===== src/rtl/decryption_out_packer.sv =====
// Packs the decrypted 8-bit character stream into 32-bit words (LSB first) and buffers them
// in a small word FIFO behind a valid/ready master port; a terminator flushes the partial word.
module decryption_out_packer #(
  parameter int unsigned FIFO_DEPTH = 4,
  parameter logic [7:0]  TERM_CHAR  = 8'hFA
) (
  input  logic        clk_sys,
  input  logic        rst,
  input  logic [7:0]  data_i,
  input  logic        valid_i,
  output logic [31:0] data_o,
  output logic        valid_o,
  input  logic        ready_i,
  output logic        last_o,
  output logic [2:0]  bytes_o,
  output logic        busy_o,
  output logic        overflow_o
);

  localparam int unsigned PtrW = $clog2(FIFO_DEPTH);
  localparam logic [PtrW:0] CntFull = (PtrW + 1)'(FIFO_DEPTH);
  localparam logic [PtrW:0] CntBusy = (PtrW + 1)'(FIFO_DEPTH - 1);

  logic [31:0]     pack_q, pack_d;
  logic [1:0]      k_q, k_d;
  logic [PtrW-1:0] wr_ptr_q, wr_ptr_d;
  logic [PtrW-1:0] rd_ptr_q, rd_ptr_d;
  logic [PtrW:0]   cnt_q, cnt_d;
  logic            busy_q, busy_d;
  logic            ovf_q, ovf_d;

  logic [31:0] mem_data_q  [FIFO_DEPTH];
  logic [2:0]  mem_bytes_q [FIFO_DEPTH];
  logic        mem_last_q  [FIFO_DEPTH];

  logic        is_term, full, pop, push_req, push;
  logic [31:0] push_data;
  logic [2:0]  push_bytes;
  logic        push_last;

  assign valid_o    = (cnt_q != '0);
  assign data_o     = valid_o ? mem_data_q[rd_ptr_q]  : '0;
  assign bytes_o    = valid_o ? mem_bytes_q[rd_ptr_q] : '0;
  assign last_o     = valid_o ? mem_last_q[rd_ptr_q]  : 1'b0;
  assign busy_o     = busy_q;
  assign overflow_o = ovf_q;

  always_comb begin
    is_term  = (data_i == TERM_CHAR);
    full     = (cnt_q == CntFull);
    pop      = valid_o && ready_i;
    push_req = valid_i && (is_term || (k_q == 2'd3));
    // A simultaneous pop frees the slot, so a full FIFO can still accept the push.
    push     = push_req && (!full || pop);

    pack_d     = pack_q;
    k_d        = k_q;
    push_data  = pack_q;
    push_bytes = {1'b0, k_q};
    push_last  = 1'b1;

    if (valid_i) begin
      if (is_term) begin
        pack_d = '0;
        k_d    = '0;
      end else if (k_q == 2'd3) begin
        push_data  = {data_i, pack_q[23:0]};
        push_bytes = 3'd4;
        push_last  = 1'b0;
        pack_d     = '0;
        k_d        = '0;
      end else begin
        pack_d = pack_q | ({24'd0, data_i} << {k_q, 3'b000});
        k_d    = k_q + 2'd1;
      end
    end

    wr_ptr_d = push ? wr_ptr_q + PtrW'(1) : wr_ptr_q;
    rd_ptr_d = pop  ? rd_ptr_q + PtrW'(1) : rd_ptr_q;

    unique case ({push, pop})
      2'b10:   cnt_d = cnt_q + (PtrW + 1)'(1);
      2'b01:   cnt_d = cnt_q - (PtrW + 1)'(1);
      default: cnt_d = cnt_q;
    endcase

    busy_d = (cnt_d >= CntBusy);
    ovf_d  = ovf_q | (push_req && !push);
  end

  always_ff @(posedge clk_sys) begin
    if (rst) begin
      pack_q   <= '0;
      k_q      <= '0;
      wr_ptr_q <= '0;
      rd_ptr_q <= '0;
      cnt_q    <= '0;
      busy_q   <= 1'b0;
      ovf_q    <= 1'b0;
    end else begin
      pack_q   <= pack_d;
      k_q      <= k_d;
      wr_ptr_q <= wr_ptr_d;
      rd_ptr_q <= rd_ptr_d;
      cnt_q    <= cnt_d;
      busy_q   <= busy_d;
      ovf_q    <= ovf_d;
    end
  end

  // Storage needs no reset: outputs are masked while the FIFO is empty.
  always_ff @(posedge clk_sys) begin
    if (push && !rst) begin
      mem_data_q[wr_ptr_q]  <= push_data;
      mem_bytes_q[wr_ptr_q] <= push_bytes;
      mem_last_q[wr_ptr_q]  <= push_last;
    end
  end

endmodule


===== config.mk =====
export PLATFORM = asap7
export DESIGN_NAME = decryption_out_packer
export DESIGN_NICKNAME = d
export VERILOG_FILES = /design/src/rtl/decryption_out_packer.sv
export SDC_FILE = /design/constraint.sdc
export NUM_CORES = 1
export LEC_CHECK = 0
export ABC_CLOCK_PERIOD_IN_PS = 200
export BUFFER_PORTS_ARGS = -buffer_cell BUFx3_ASAP7_75t_R
export CELL_PAD_IN_SITES_DETAIL_PLACEMENT = 0
export CELL_PAD_IN_SITES_GLOBAL_PLACEMENT = 1
export CORE_ASPECT_RATIO = 0.9
export CORE_MARGIN = 2
export CORE_UTILIZATION = 45
export CORNER = BC
export DETAILED_ROUTE_END_ITERATION = 8
export PLACE_DENSITY = 0.86
export SYNTH_ARGS = -nofsm -noshare
export SYNTH_HDL_FRONTEND = slang
export SYNTH_SLANG_ARGS = --single-unit

===== constraint.sdc =====
# times in ps, capacitances in fF
create_clock -name clk_sys -period 200 [get_ports clk_sys]
set_clock_uncertainty 20 [all_clocks]
set_input_delay 0 -clock clk_sys [delete_from_list [all_inputs] [get_ports clk_sys]]
set_output_delay 0 -clock clk_sys [all_outputs]
set_load 1 [all_outputs]

==> flow_metrics.env, run 1 <==
export IMPL_status="finished with violations"
export IMPL_violations="negative setup slack"
export IMPL_p_leak_uw=0.143
export IMPL_antenna_cells=0
export IMPL_path_class="register to primary output"
export IMPL_synthCells=958
export IMPL_dr_max_layer_used="M6"
export IMPL_wl_per_cell_um=2.14
export IMPL_endpoint_kind="primary output"
export IMPL_via_per_inst=7.02
export IMPL_clk_latency_ps=64
export IMPL_num_io_pins=51
export IMPL_grt_max_degree=37
export IMPL_min_period_ps=247
export IMPL_drt_first_iter_violations=159
export IMPL_wl_m2_um=1120
export IMPL_max_stage_delay_ps=50
export IMPL_path_max_fanout=8
export IMPL_holdWs_ps=4.85
export IMPL_fp_dieArea_um2=433
export IMPL_cts_buffers=17
export IMPL_required_ps=180
export IMPL_fin_crit_sh=1.24
export IMPL_vias=9307
export IMPL_cts_tree="built"
export IMPL_layout_setup_ws_ps=-47.2
export IMPL_worst_path_max_delay_cell="DFFHQNx3"
export IMPL_fp_dieH_um=19.9
export IMPL_clk_pin_slew_ps=15
export IMPL_drc=0
export IMPL_crit_arrival_ps=227
export IMPL_ys_warn_count=1
export IMPL_syn_to_final_growth_pct=33.0
export IMPL_final_util=0.612
export IMPL_hold_viol=0
export IMPL_syn_num_nets=970
export IMPL_drive_gt1_frac=0.577
export IMPL_max_slew_margin=0.788
export IMPL_p_per_area_nw_per_um2=26500
export IMPL_wl_m4_um=279
export IMPL_row_count=58
export IMPL_drtPass1Iterations=4
export IMPL_cp_cell_sequence="BUFx6f -> BUFx12f -> NAND2x1 -> OA211x2 -> OA21x2 -> BUFx3"
export IMPL_gp_congestion=0.555
export IMPL_m3_length_um=1390
export IMPL_drtAntennaViolNets=0
export IMPL_finalPower_uw=4490
export IMPL_max_cap_violations=0
export IMPL_htree_levels=4
export IMPL_ys_ff_latch=189
export IMPL_cts_sinks=189
export IMPL_port_buffers=50
export IMPL_slew_viol_final=0
export IMPL_syn_area_um2=127
export IMPL_tightest_slew_ps=67.8
export IMPL_root_buffer="BUFx4"
export IMPL_initial_core_util=0.460
export IMPL_synth_cell_type_count=33
export IMPL_rsz0062_at_grt="yes"
export IMPL_finalSetupViolCount=215
export IMPL_die_x_um=21.7
export IMPL_grt_pass1_vias=8607
export IMPL_fin_nets=1210
export IMPL_dp_hpwl_um=1780
export IMPL_gr_usage_all_layers=0.0796
export IMPL_coreArea_um2=277
export IMPL_wirelength_um=2840
export IMPL_clk_path_buf_depth=2
export IMPL_cp_start_kind="register"
export IMPL_yosysSeqAreaShare=0.433
export IMPL_ir_drop_mv=8.80
export IMPL_timing_fmax_mhz=4050
export IMPL_grt_pass1_wl_um=4460
export IMPL_min_delay_path_class="input pin to register"
export IMPL_overflow=0
export IMPL_synth_avg_cell_area_um2=0.133
==> synth_stat cells <==
master	instances	area, um2
BUFx6f	7	1.02
AO32x2	1	0.131
AND3x1	6	0.525
XNOR2x2	4	0.642
OA211x2	73	8.51
AND5x1	4	0.467
DFFHQNx1	189	55.1
BUFx4f	5	0.583
AND2x2	70	6.12
OA31x2	1	0.219
AOI21x1	87	10.1
AO22x1	1	0.131
BUFx2	42	3.06
OR2x2	3	0.262
INVx1	88	3.85
BUFx12f	5	1.31
INVx2	5	0.292
OR3x1	12	1.05
NAND3x1	2	0.321
NAND2x1	168	14.7
OAI21x1	2	0.233
OA21x2	116	11.8
AO32x1	2	0.233
OR4x1	3	0.306
AO21x1	17	1.49
AND4x2	1	0.117
AND2x4	5	0.729
INVx3	1	0.0729
OR5x1	4	0.467
AND4x1	5	0.510
NOR3x1	2	0.321
NOR2x1	16	1.40
BUFx3	11	0.962
==> power breakdown <==
| part | switching [uW] | internal [uW] |
|---|---|---|
| clock network | 570 | 726 |
| registers | 109 | 1610 |
| logic | 545 | 932 |
| total | 1220 | 3260 |
==> critical path: cells and delay by family (launching register included) <==
family	cells	cell delay (ps)
buf+inv	3	51
flops	1	50
compound gates	2	42
simple gates	1	6
==> final timing paths <==
| check | start | slack (ps) | end | cells past startpoint |
|---|---|---|---|---|
| setup / recovery | register | -47 | data_o[18] | 6 |
| hold / removal | data_i[1] | 5 | pack_q[9] | 9 |
| setup reg to reg | k_q[1] | -37 | mem_data_q[1][14] | 7 |
| hold reg to reg | mem_bytes_q[2][2] | 15 | mem_bytes_q[2][2] | 1 |
==> layer usage <==
layer  up-vias  GRT usage
M7           -          0
M6           0          0
M5           2     0.0136
M4          45     0.0213
M3         473      0.163
M2        5140      0.188
M1        3647          -
==> through the flow <==
stage                     worst slack (ps)  instance area [um2]  TNS (ps)  std cells
after floorplan                      -24.9                  132     -2853        958
after CTS                            -43.9                  167     -5002       1323
after global placement               -30.9                  143     -3164       1159
final                                -47.2                  169     -5373       1326
after global routing                 -53.4                  169     -6430       1326
after detailed placement             -33.7                  143     -3327       1159
==> what timing repair did <==
action	4_1_cts	5_1_grt
setup endpoints to repair	196	220
pin swaps	15	11
cloned	19	1
resized for setup	158	47
setup buffers	34	8
endpoints found under the hold margin	143	0
hold buffers	81	0
==> sequential cells by signal, indices dropped and copies added (netlist names), named ones only <==
name,count
rd_ptr_q,2
cnt_q,3
pack_q,32
overflow_o,1
mem_data_q,128
wr_ptr_q,2
mem_last_q,4
mem_bytes_q,12
busy_o,1
k_q,2
==> layout by cell type (no fill, tap or decap), types with 2 or more instances in the layout <==
cell type  count
OR5x1          2
NOR2x1         6
AND3x1         4
OA211x2       73
BUFx4f         6
OR5x2          2
AO32x1         2
AND2x2        35
DFFHQNx1     187
AND5x1         2
INVx1         86
AND5x2         3
XNOR2x2        4
AOI21x1       87
OA21x2       116
INVx3          5
OR4x1          3
OAI21x1        2
NAND2x1      103
BUFx2         84
AND4x2         3
NOR2x2        10
NAND2x2       65
OR3x1         11
INVx5          2
BUFx24         4
BUFx12f       17
BUFx10        16
AO21x1        12
BUFx6f        66
BUFx3        118
INVx2          6
AND2x4        40
AO21x2         5
AND4x1         3
OR2x2          3
==> layout make-up <==
| cell class | count | area, um2 |
|---|---|---|
| Inverter | 94 | 4.26 |
| Tap cell | 116 | 3.38 |
| Clock buffer | 23 | 4.94 |
| Clock inverter | 8 | 1.21 |
| Sequential cell | 189 | 55.2 |
| Fill cell | 1183 | 107 |
| Timing Repair Buffer | 290 | 31.7 |
| Multi-Input combinational cell | 606 | 68.5 |
==> kinds of logic after synthesis <==
logic type | synth area share
buf+inv | 0.0877
compound gates | 0.259
flops | 0.433
xor+xnor | 0.00505
simple gates | 0.215
Note: power is estimated with default switching activity, not from simulation.
==> inputs of run 2 (changes only) <==
--- a/config.mk
+++ b/config.mk
@@ -15,4 +15,5 @@
 export CORNER = BC
 export DETAILED_ROUTE_END_ITERATION = 8
+export MAX_ROUTING_LAYER = M5
 export PLACE_DENSITY = 0.86
 export SYNTH_ARGS = -nofsm -noshare
--- a/constraint.sdc
+++ b/constraint.sdc
@@ -4,3 +4,3 @@
 set_input_delay 0 -clock clk_sys [delete_from_list [all_inputs] [get_ports clk_sys]]
 set_output_delay 0 -clock clk_sys [all_outputs]
-set_load 1 [all_outputs]
+set_load 10 [all_outputs]
==> run 2 against run 1 <==
The flow still finishes with violations (negative setup slack). Setup slack worse by 6.0 ps. Die area unchanged. Maximum frequency down 2.4%. Combinational power up 50%. Clock power about the same. Worst hold slack better by 2.2 ps. Sequential share of layout area down 0.65 points. Wire length up 7.4%. Critical path type unchanged.
==> flow_metrics.env, run 2 (same netlist as run 1, synthesis figures left out) <==
export IMPL_status="finished with violations"
export IMPL_violations="negative setup slack"
export IMPL_reg_largest_list="mem_data_q x128, pack_q x32, mem_bytes_q x12"
export IMPL_clk_pin_slew_ps=15
export IMPL_wl_per_cell_um=2.28
export IMPL_hold_viol=0
export IMPL_clk_latency_ps=66
export IMPL_drt_first_iter_violations=137
export IMPL_grt_pass1_vias=8573
export IMPL_min_delay_path_class="input pin to register"
export IMPL_m3_length_um=1530
export IMPL_min_period_ps=253
export IMPL_grt_pass1_wl_um=4530
export IMPL_endpoint_kind="primary output"
export IMPL_p_sw_uw=1880
export IMPL_drtAntennaViolNets=0
export IMPL_dp_slack_ps=-20.3
export IMPL_timing_fmax_mhz=3950
export IMPL_row_count=58
export IMPL_seq_power_share=0.329
export IMPL_crit_path_frequent_cell="BUFx6f"
export IMPL_dp_hpwl_um=1800
export IMPL_layout_commonest_cell="DFFHQNx1"
export IMPL_tightest_slew_ps=68.9
export IMPL_wirelength_um=3050
export IMPL_die_x_um=21.7
export IMPL_regMostFlops="mem_data_q"
export IMPL_coreArea_um2=277
export IMPL_cts_tree="built"
export IMPL_finalSetupViolCount=216
export IMPL_htree_levels=4
export IMPL_largest_reg_flops=128
export IMPL_final_util=0.624
export IMPL_root_buffer="BUFx4"
export IMPL_vias=9400
export IMPL_initial_core_util=0.460
export IMPL_gr_usage_all_layers=0.106
export IMPL_p_leak_uw=0.146
export IMPL_drtPass1Iterations=4
export IMPL_via_per_inst=7.03
export IMPL_p_int_uw=3350
export IMPL_cp_start_kind="register"
export IMPL_wl_m4_um=298
export IMPL_cts_sinks=189
export IMPL_max_slew_margin=0.785
export IMPL_slew_viol_final=0
export IMPL_gp_congestion=0.609
export IMPL_wl_m2_um=1180
export IMPL_antenna_cells=0
export IMPL_clock_power_share=0.247
export IMPL_syn_to_final_growth_pct=35.8
export IMPL_grt_max_degree=37
export IMPL_max_cap_violations=0
export IMPL_cts_buffers=17
export IMPL_drc=0
export IMPL_fp_dieArea_um2=433
export IMPL_drive_gt1_frac=0.585
export IMPL_rsz0062_at_grt="yes"
export IMPL_overflow=0
export IMPL_num_io_pins=51
export IMPL_cp_cell_sequence="BUFx6f -> BUFx12f -> NAND2x1 -> OA211x2 -> OA21x2 -> BUFx6f"
export IMPL_ir_drop_mv=10.9
export IMPL_clk_path_buf_depth=2
export IMPL_p_comb_frac=0.424
export IMPL_crit_arrival_ps=233
export IMPL_path_max_fanout=19
export IMPL_switching_share=0.359
export IMPL_max_stage_delay_ps=55
export IMPL_worst_path_max_delay_cell="DFFHQNx3"
export IMPL_layout_setup_ws_ps=-53.2
export IMPL_layout_common_cells="DFFHQNx1 (186), OA21x2 (116), NAND2x1 (98)"
export IMPL_port_buffers=50
export IMPL_fin_crit_sh=1.27
export IMPL_fp_dieH_um=19.9
export IMPL_fin_nets=1221
export IMPL_p_per_area_nw_per_um2=30300
export IMPL_required_ps=180
export IMPL_path_class="register to primary output"
-- run 2: worst paths after layout --
kind                       endpoint               from  cells past startpoint  slack, ps
setup / recovery         data_o[16]           register                      6        -53
hold / removal            pack_q[0]          data_i[0]                      9          7
setup reg to reg  mem_bytes_q[1][0]             k_q[1]                      9        -41
hold reg to reg   mem_bytes_q[3][2]  mem_bytes_q[3][2]                      1         15
-- run 2: what timing repair did --
item / CTS / global route
pin swaps: 15 / 12
setup buffers: 28 / 12
setup endpoints to repair: 184 / 216
gates cloned: 17 / 4
hold endpoints to repair: 147 / 1
gates resized for setup: 159 / 108
hold buffers: 86 / 1
-- run 2: power groups by stage --
stage | logic, uW | registers [uW] | clock network [uW]
finish | 2220 | 1720 | 1290
global route | 2290 | 1730 | 1330
CTS | 2180 | 1710 | 1290
detailed placement | 1900 | 1760 | 0
global placement | 1900 | 1760 | 0
floorplan | 1470 | 1750 | 0
-- run 2: per-layer routing --
metal	GRT usage	up-vias	part of all wire
M4	0.0220	44	0.098
M5	0.0133	0	0.014
M7	-	-	0
M2	0.194	5182	0.39
M3	0.163	499	0.50
M6	-	0	0
M1	-	3675	-
-- run 2: area by class of cell --
class                   count  area, um2
repair buffers            299       34.4
well taps                 116       3.38
clock buffers              20       4.36
multi-input cells         608       69.1
fillers                  1179        104
clock inverters            12       2.00
flip-flops and latches    189       55.2
inverters                  94       4.27
-- run 2: worst max-delay path: cells and delay by family, from the launching register on --
kind            cells  cell delay, ps
simple gates        1               7
buf+inv             3              53
compound gates      2              43
flops               1              55
-- run 2: metrics by stage --
stage                     setup TNS [ps]  std cells  cell area [um2]  hold slack, ps  power, uW
after floorplan                    -2853        958              132           -15.2       3220
after global placement             -2102       1162              143          -0.955       3660
after detailed placement           -2284       1162              143          -0.629       3670
after CTS                          -4250       1325              167           0.456       5180
after global routing               -6650       1338              173            4.27       5350
final                              -5878       1338              173            7.02       5240
==> inputs of run 3 (changes only) <==
Settings changed: CAP_MARGIN set to 20, CELL_PAD_IN_SITES_DETAIL_PLACEMENT 0 to unset, CELL_PAD_IN_SITES_GLOBAL_PLACEMENT 1 to unset, CORE_UTILIZATION 45 to 55, PLACE_DENSITY 0.86 to 0.85.
==> run 3 against run 2 <==
The flow still finishes with violations (negative setup slack). Final area is 1.6% lower. Non-clock buffer count is 20 lower. Maximum frequency is 3.2% lower. Count of clock-buffer cells in the layout is 5 higher. First-iteration DRC count is 47% higher. Clock power is 11% higher. Setup slack worse by 8.3 ps. Wire length is 9.5% higher. Worst hold slack better by 1.7 ps. Largest power group unchanged. Sequential cell count stayed put. Core utilization is 13 points higher.
==> flow_metrics.env, run 3 (same netlist as run 1, synthesis figures left out) <==
export IMPL_fin_crit_sh=1.31
export IMPL_p_sw_uw=1880
export IMPL_holdWs_ps=8.70
export IMPL_ir_drop_mv=14.8
export IMPL_fp_dieArea_um2=369
export IMPL_violations="negative setup slack"
export IMPL_clk_pin_slew_ps=14
export IMPL_hold_viol=0
export IMPL_layout_commonest_cell="DFFHQNx1"
export IMPL_syn_to_final_growth_pct=33.6
export IMPL_finalSetupViolCount=221
export IMPL_seq_power_share=0.313
export IMPL_grt_max_degree=24
export IMPL_rsz0062_at_grt="yes"
export IMPL_status="finished with violations"
export IMPL_grt_pass1_wl_um=4800
export IMPL_multi_input_area_um2=68.7
export IMPL_slew_viol_final=0
export IMPL_cp_cell_sequence="BUFx12f -> BUFx12f -> NAND2x1 -> OA211x2 -> OA21x2 -> BUFx6f"
export IMPL_worst_path_buf_inv=3
export IMPL_vias=9907
export IMPL_htree_levels=4
export IMPL_cp_top_family="buffers and inverters"
export IMPL_drc=0
export IMPL_largest_reg_flops=128
export IMPL_postPlaceCellArea_um2=142
export IMPL_p_per_area_nw_per_um2=32300
export IMPL_port_buffers=50
export IMPL_required_ps=180
export IMPL_overflow=0
export IMPL_timing_fmax_mhz=3820
export IMPL_drive_gt1_frac=0.570
export IMPL_dp_slack_ps=-19.1
export IMPL_clk_path_buf_depth=2
export IMPL_clock_power_share=0.260
export IMPL_max_slew_margin=0.775
export IMPL_gr_usage_all_layers=0.130
export IMPL_gp_congestion=0.635
export IMPL_tightest_slew_ps=71.9
export IMPL_drtAntennaViolNets=0
export IMPL_regMostFlops="mem_data_q"
export IMPL_layout_setup_ws_ps=-61.5
export IMPL_endpoint_kind="primary output"
export IMPL_crit_arrival_ps=241
export IMPL_clk_latency_ps=69
export IMPL_p_int_uw=3610
export IMPL_switching_share=0.342
export IMPL_holdCritStartpoint="data_i[6]"
export IMPL_cts_sinks=189
export IMPL_regArea_um2=55.2
export IMPL_holdPathEnd="pack_q[14]"
export IMPL_tns_ps=-7213
export IMPL_max_cap_violations=0
export IMPL_fillers=757
export IMPL_r2r_start="k_q[1]"
export IMPL_r2r_end="mem_data_q[1][17]"
export IMPL_crit_path_frequent_cell="BUFx12f"
export IMPL_worst_path_max_delay_cell="DFFHQNx3"
export IMPL_coreArea_um2=224
export IMPL_die_x_um=20.0
export IMPL_max_stage_delay_ps=55
export IMPL_reg_largest_list="mem_data_q x128, pack_q x32, mem_bytes_q x12"
export IMPL_min_delay_path_class="input pin to register"
export IMPL_row_count=52
export IMPL_min_period_ps=261
export IMPL_grt_pass1_vias=8927
export IMPL_dp_hpwl_um=1790
export IMPL_final_util=0.759
export IMPL_stdcell_area_um2=170
export IMPL_path_max_fanout=13
export IMPL_via_per_inst=7.60
export IMPL_r2r_setup_slack_ps=-40
export IMPL_cts_tree="built"
export IMPL_drt_first_iter_violations=202
export IMPL_initial_core_util=0.568
export IMPL_layout_common_cells="DFFHQNx1 (187), OA21x2 (116), NAND2x1 (103)"
export IMPL_cp_start_kind="register"
export IMPL_hold_depth=9
export IMPL_p_comb_frac=0.427
export IMPL_drtPass1Iterations=4
export IMPL_fp_dieH_um=18.4
export IMPL_p_leak_uw=0.144
export IMPL_wl_per_cell_um=2.57
export IMPL_wirelength_um=3350
export IMPL_num_io_pins=51
export IMPL_cts_buffers=17
export IMPL_antenna_cells=0
export IMPL_path_class="register to primary output"
export IMPL_root_buffer="BUFx4"
export IMPL_r2r_cells=8
export IMPL_fin_nets=1200
[run 3: metal layers]
metal | vias up | global-route usage | routed length, um
M7 | - | - | 0
M1 | 3630 | - | -
M5 | 0 | 0.0196 | 96
M2 | 5374 | 0.227 | 1110
M3 | 797 | 0.208 | 1720
M4 | 106 | 0.0265 | 423
M6 | 0 | - | 0
[run 3: power groups by stage]
stage / clock network, uW / logic (uW) / registers (uW)
2_1_floorplan: 0 / 1470 / 1750
3_3_place_gp: 0 / 1890 / 1760
3_5_place_dp: 0 / 1900 / 1760
5_1_grt: 1460 / 2400 / 1730
6_report: 1430 / 2340 / 1720
4_1_cts: 1410 / 2220 / 1720
[run 3: how the worst max path moves through the flow]
stage | startpoint | endpoint | slack [ps] | cells after the start
6_report | register | data_o[18] | -61 | 6
3_5_place_dp | k_q[1] | mem_data_q[2][0] | -19 | 7
3_3_place_gp | k_q[1] | mem_data_q[2][0] | -16 | 7
4_1_cts | register | data_o[17] | -50 | 6
2_1_floorplan | k_q[1] | mem_bytes_q[0][1] | -25 | 7
5_1_grt | register | data_o[18] | -65 | 6
[run 3: stage by stage]
stage / cells / total power (uW)
floorplan: 958 / 3220
global placement: 1145 / 3650
detailed placement: 1145 / 3660
CTS: 1297 / 5350
global route: 1304 / 5590
finish: 1304 / 5490
[run 3: cell type report]
class / count / share of cell area
timing repair buffer: 279 / 0.188
multi-input combinational: 607 / 0.405
tap: 104 / 0.0179
sequential: 189 / 0.325
clock buffer: 25 / 0.0343
inverter: 94 / 0.0250
clock inverter: 6 / 0.00489
[run 3: worst reg2reg max path, delay by kind of cell, from the launching register on]
family,cells,stage delay (ps)
and+or+nand+nor,3,79
buffers and inverters,3,51
DFF,1,43
AOI/OAI and AO/OA,2,36
[run 3: what timing repair did]
| action | CTS | global route |
|---|---|---|
| setup buffers | 30 | 8 |
| gates cloned | 18 | 2 |
| hold buffers | 74 | 0 |
| endpoints found under the hold margin | 151 | 0 |
| pin swaps | 15 | 9 |
| resized for setup | 197 | 56 |
| endpoints found under the setup margin | 198 | 220 |
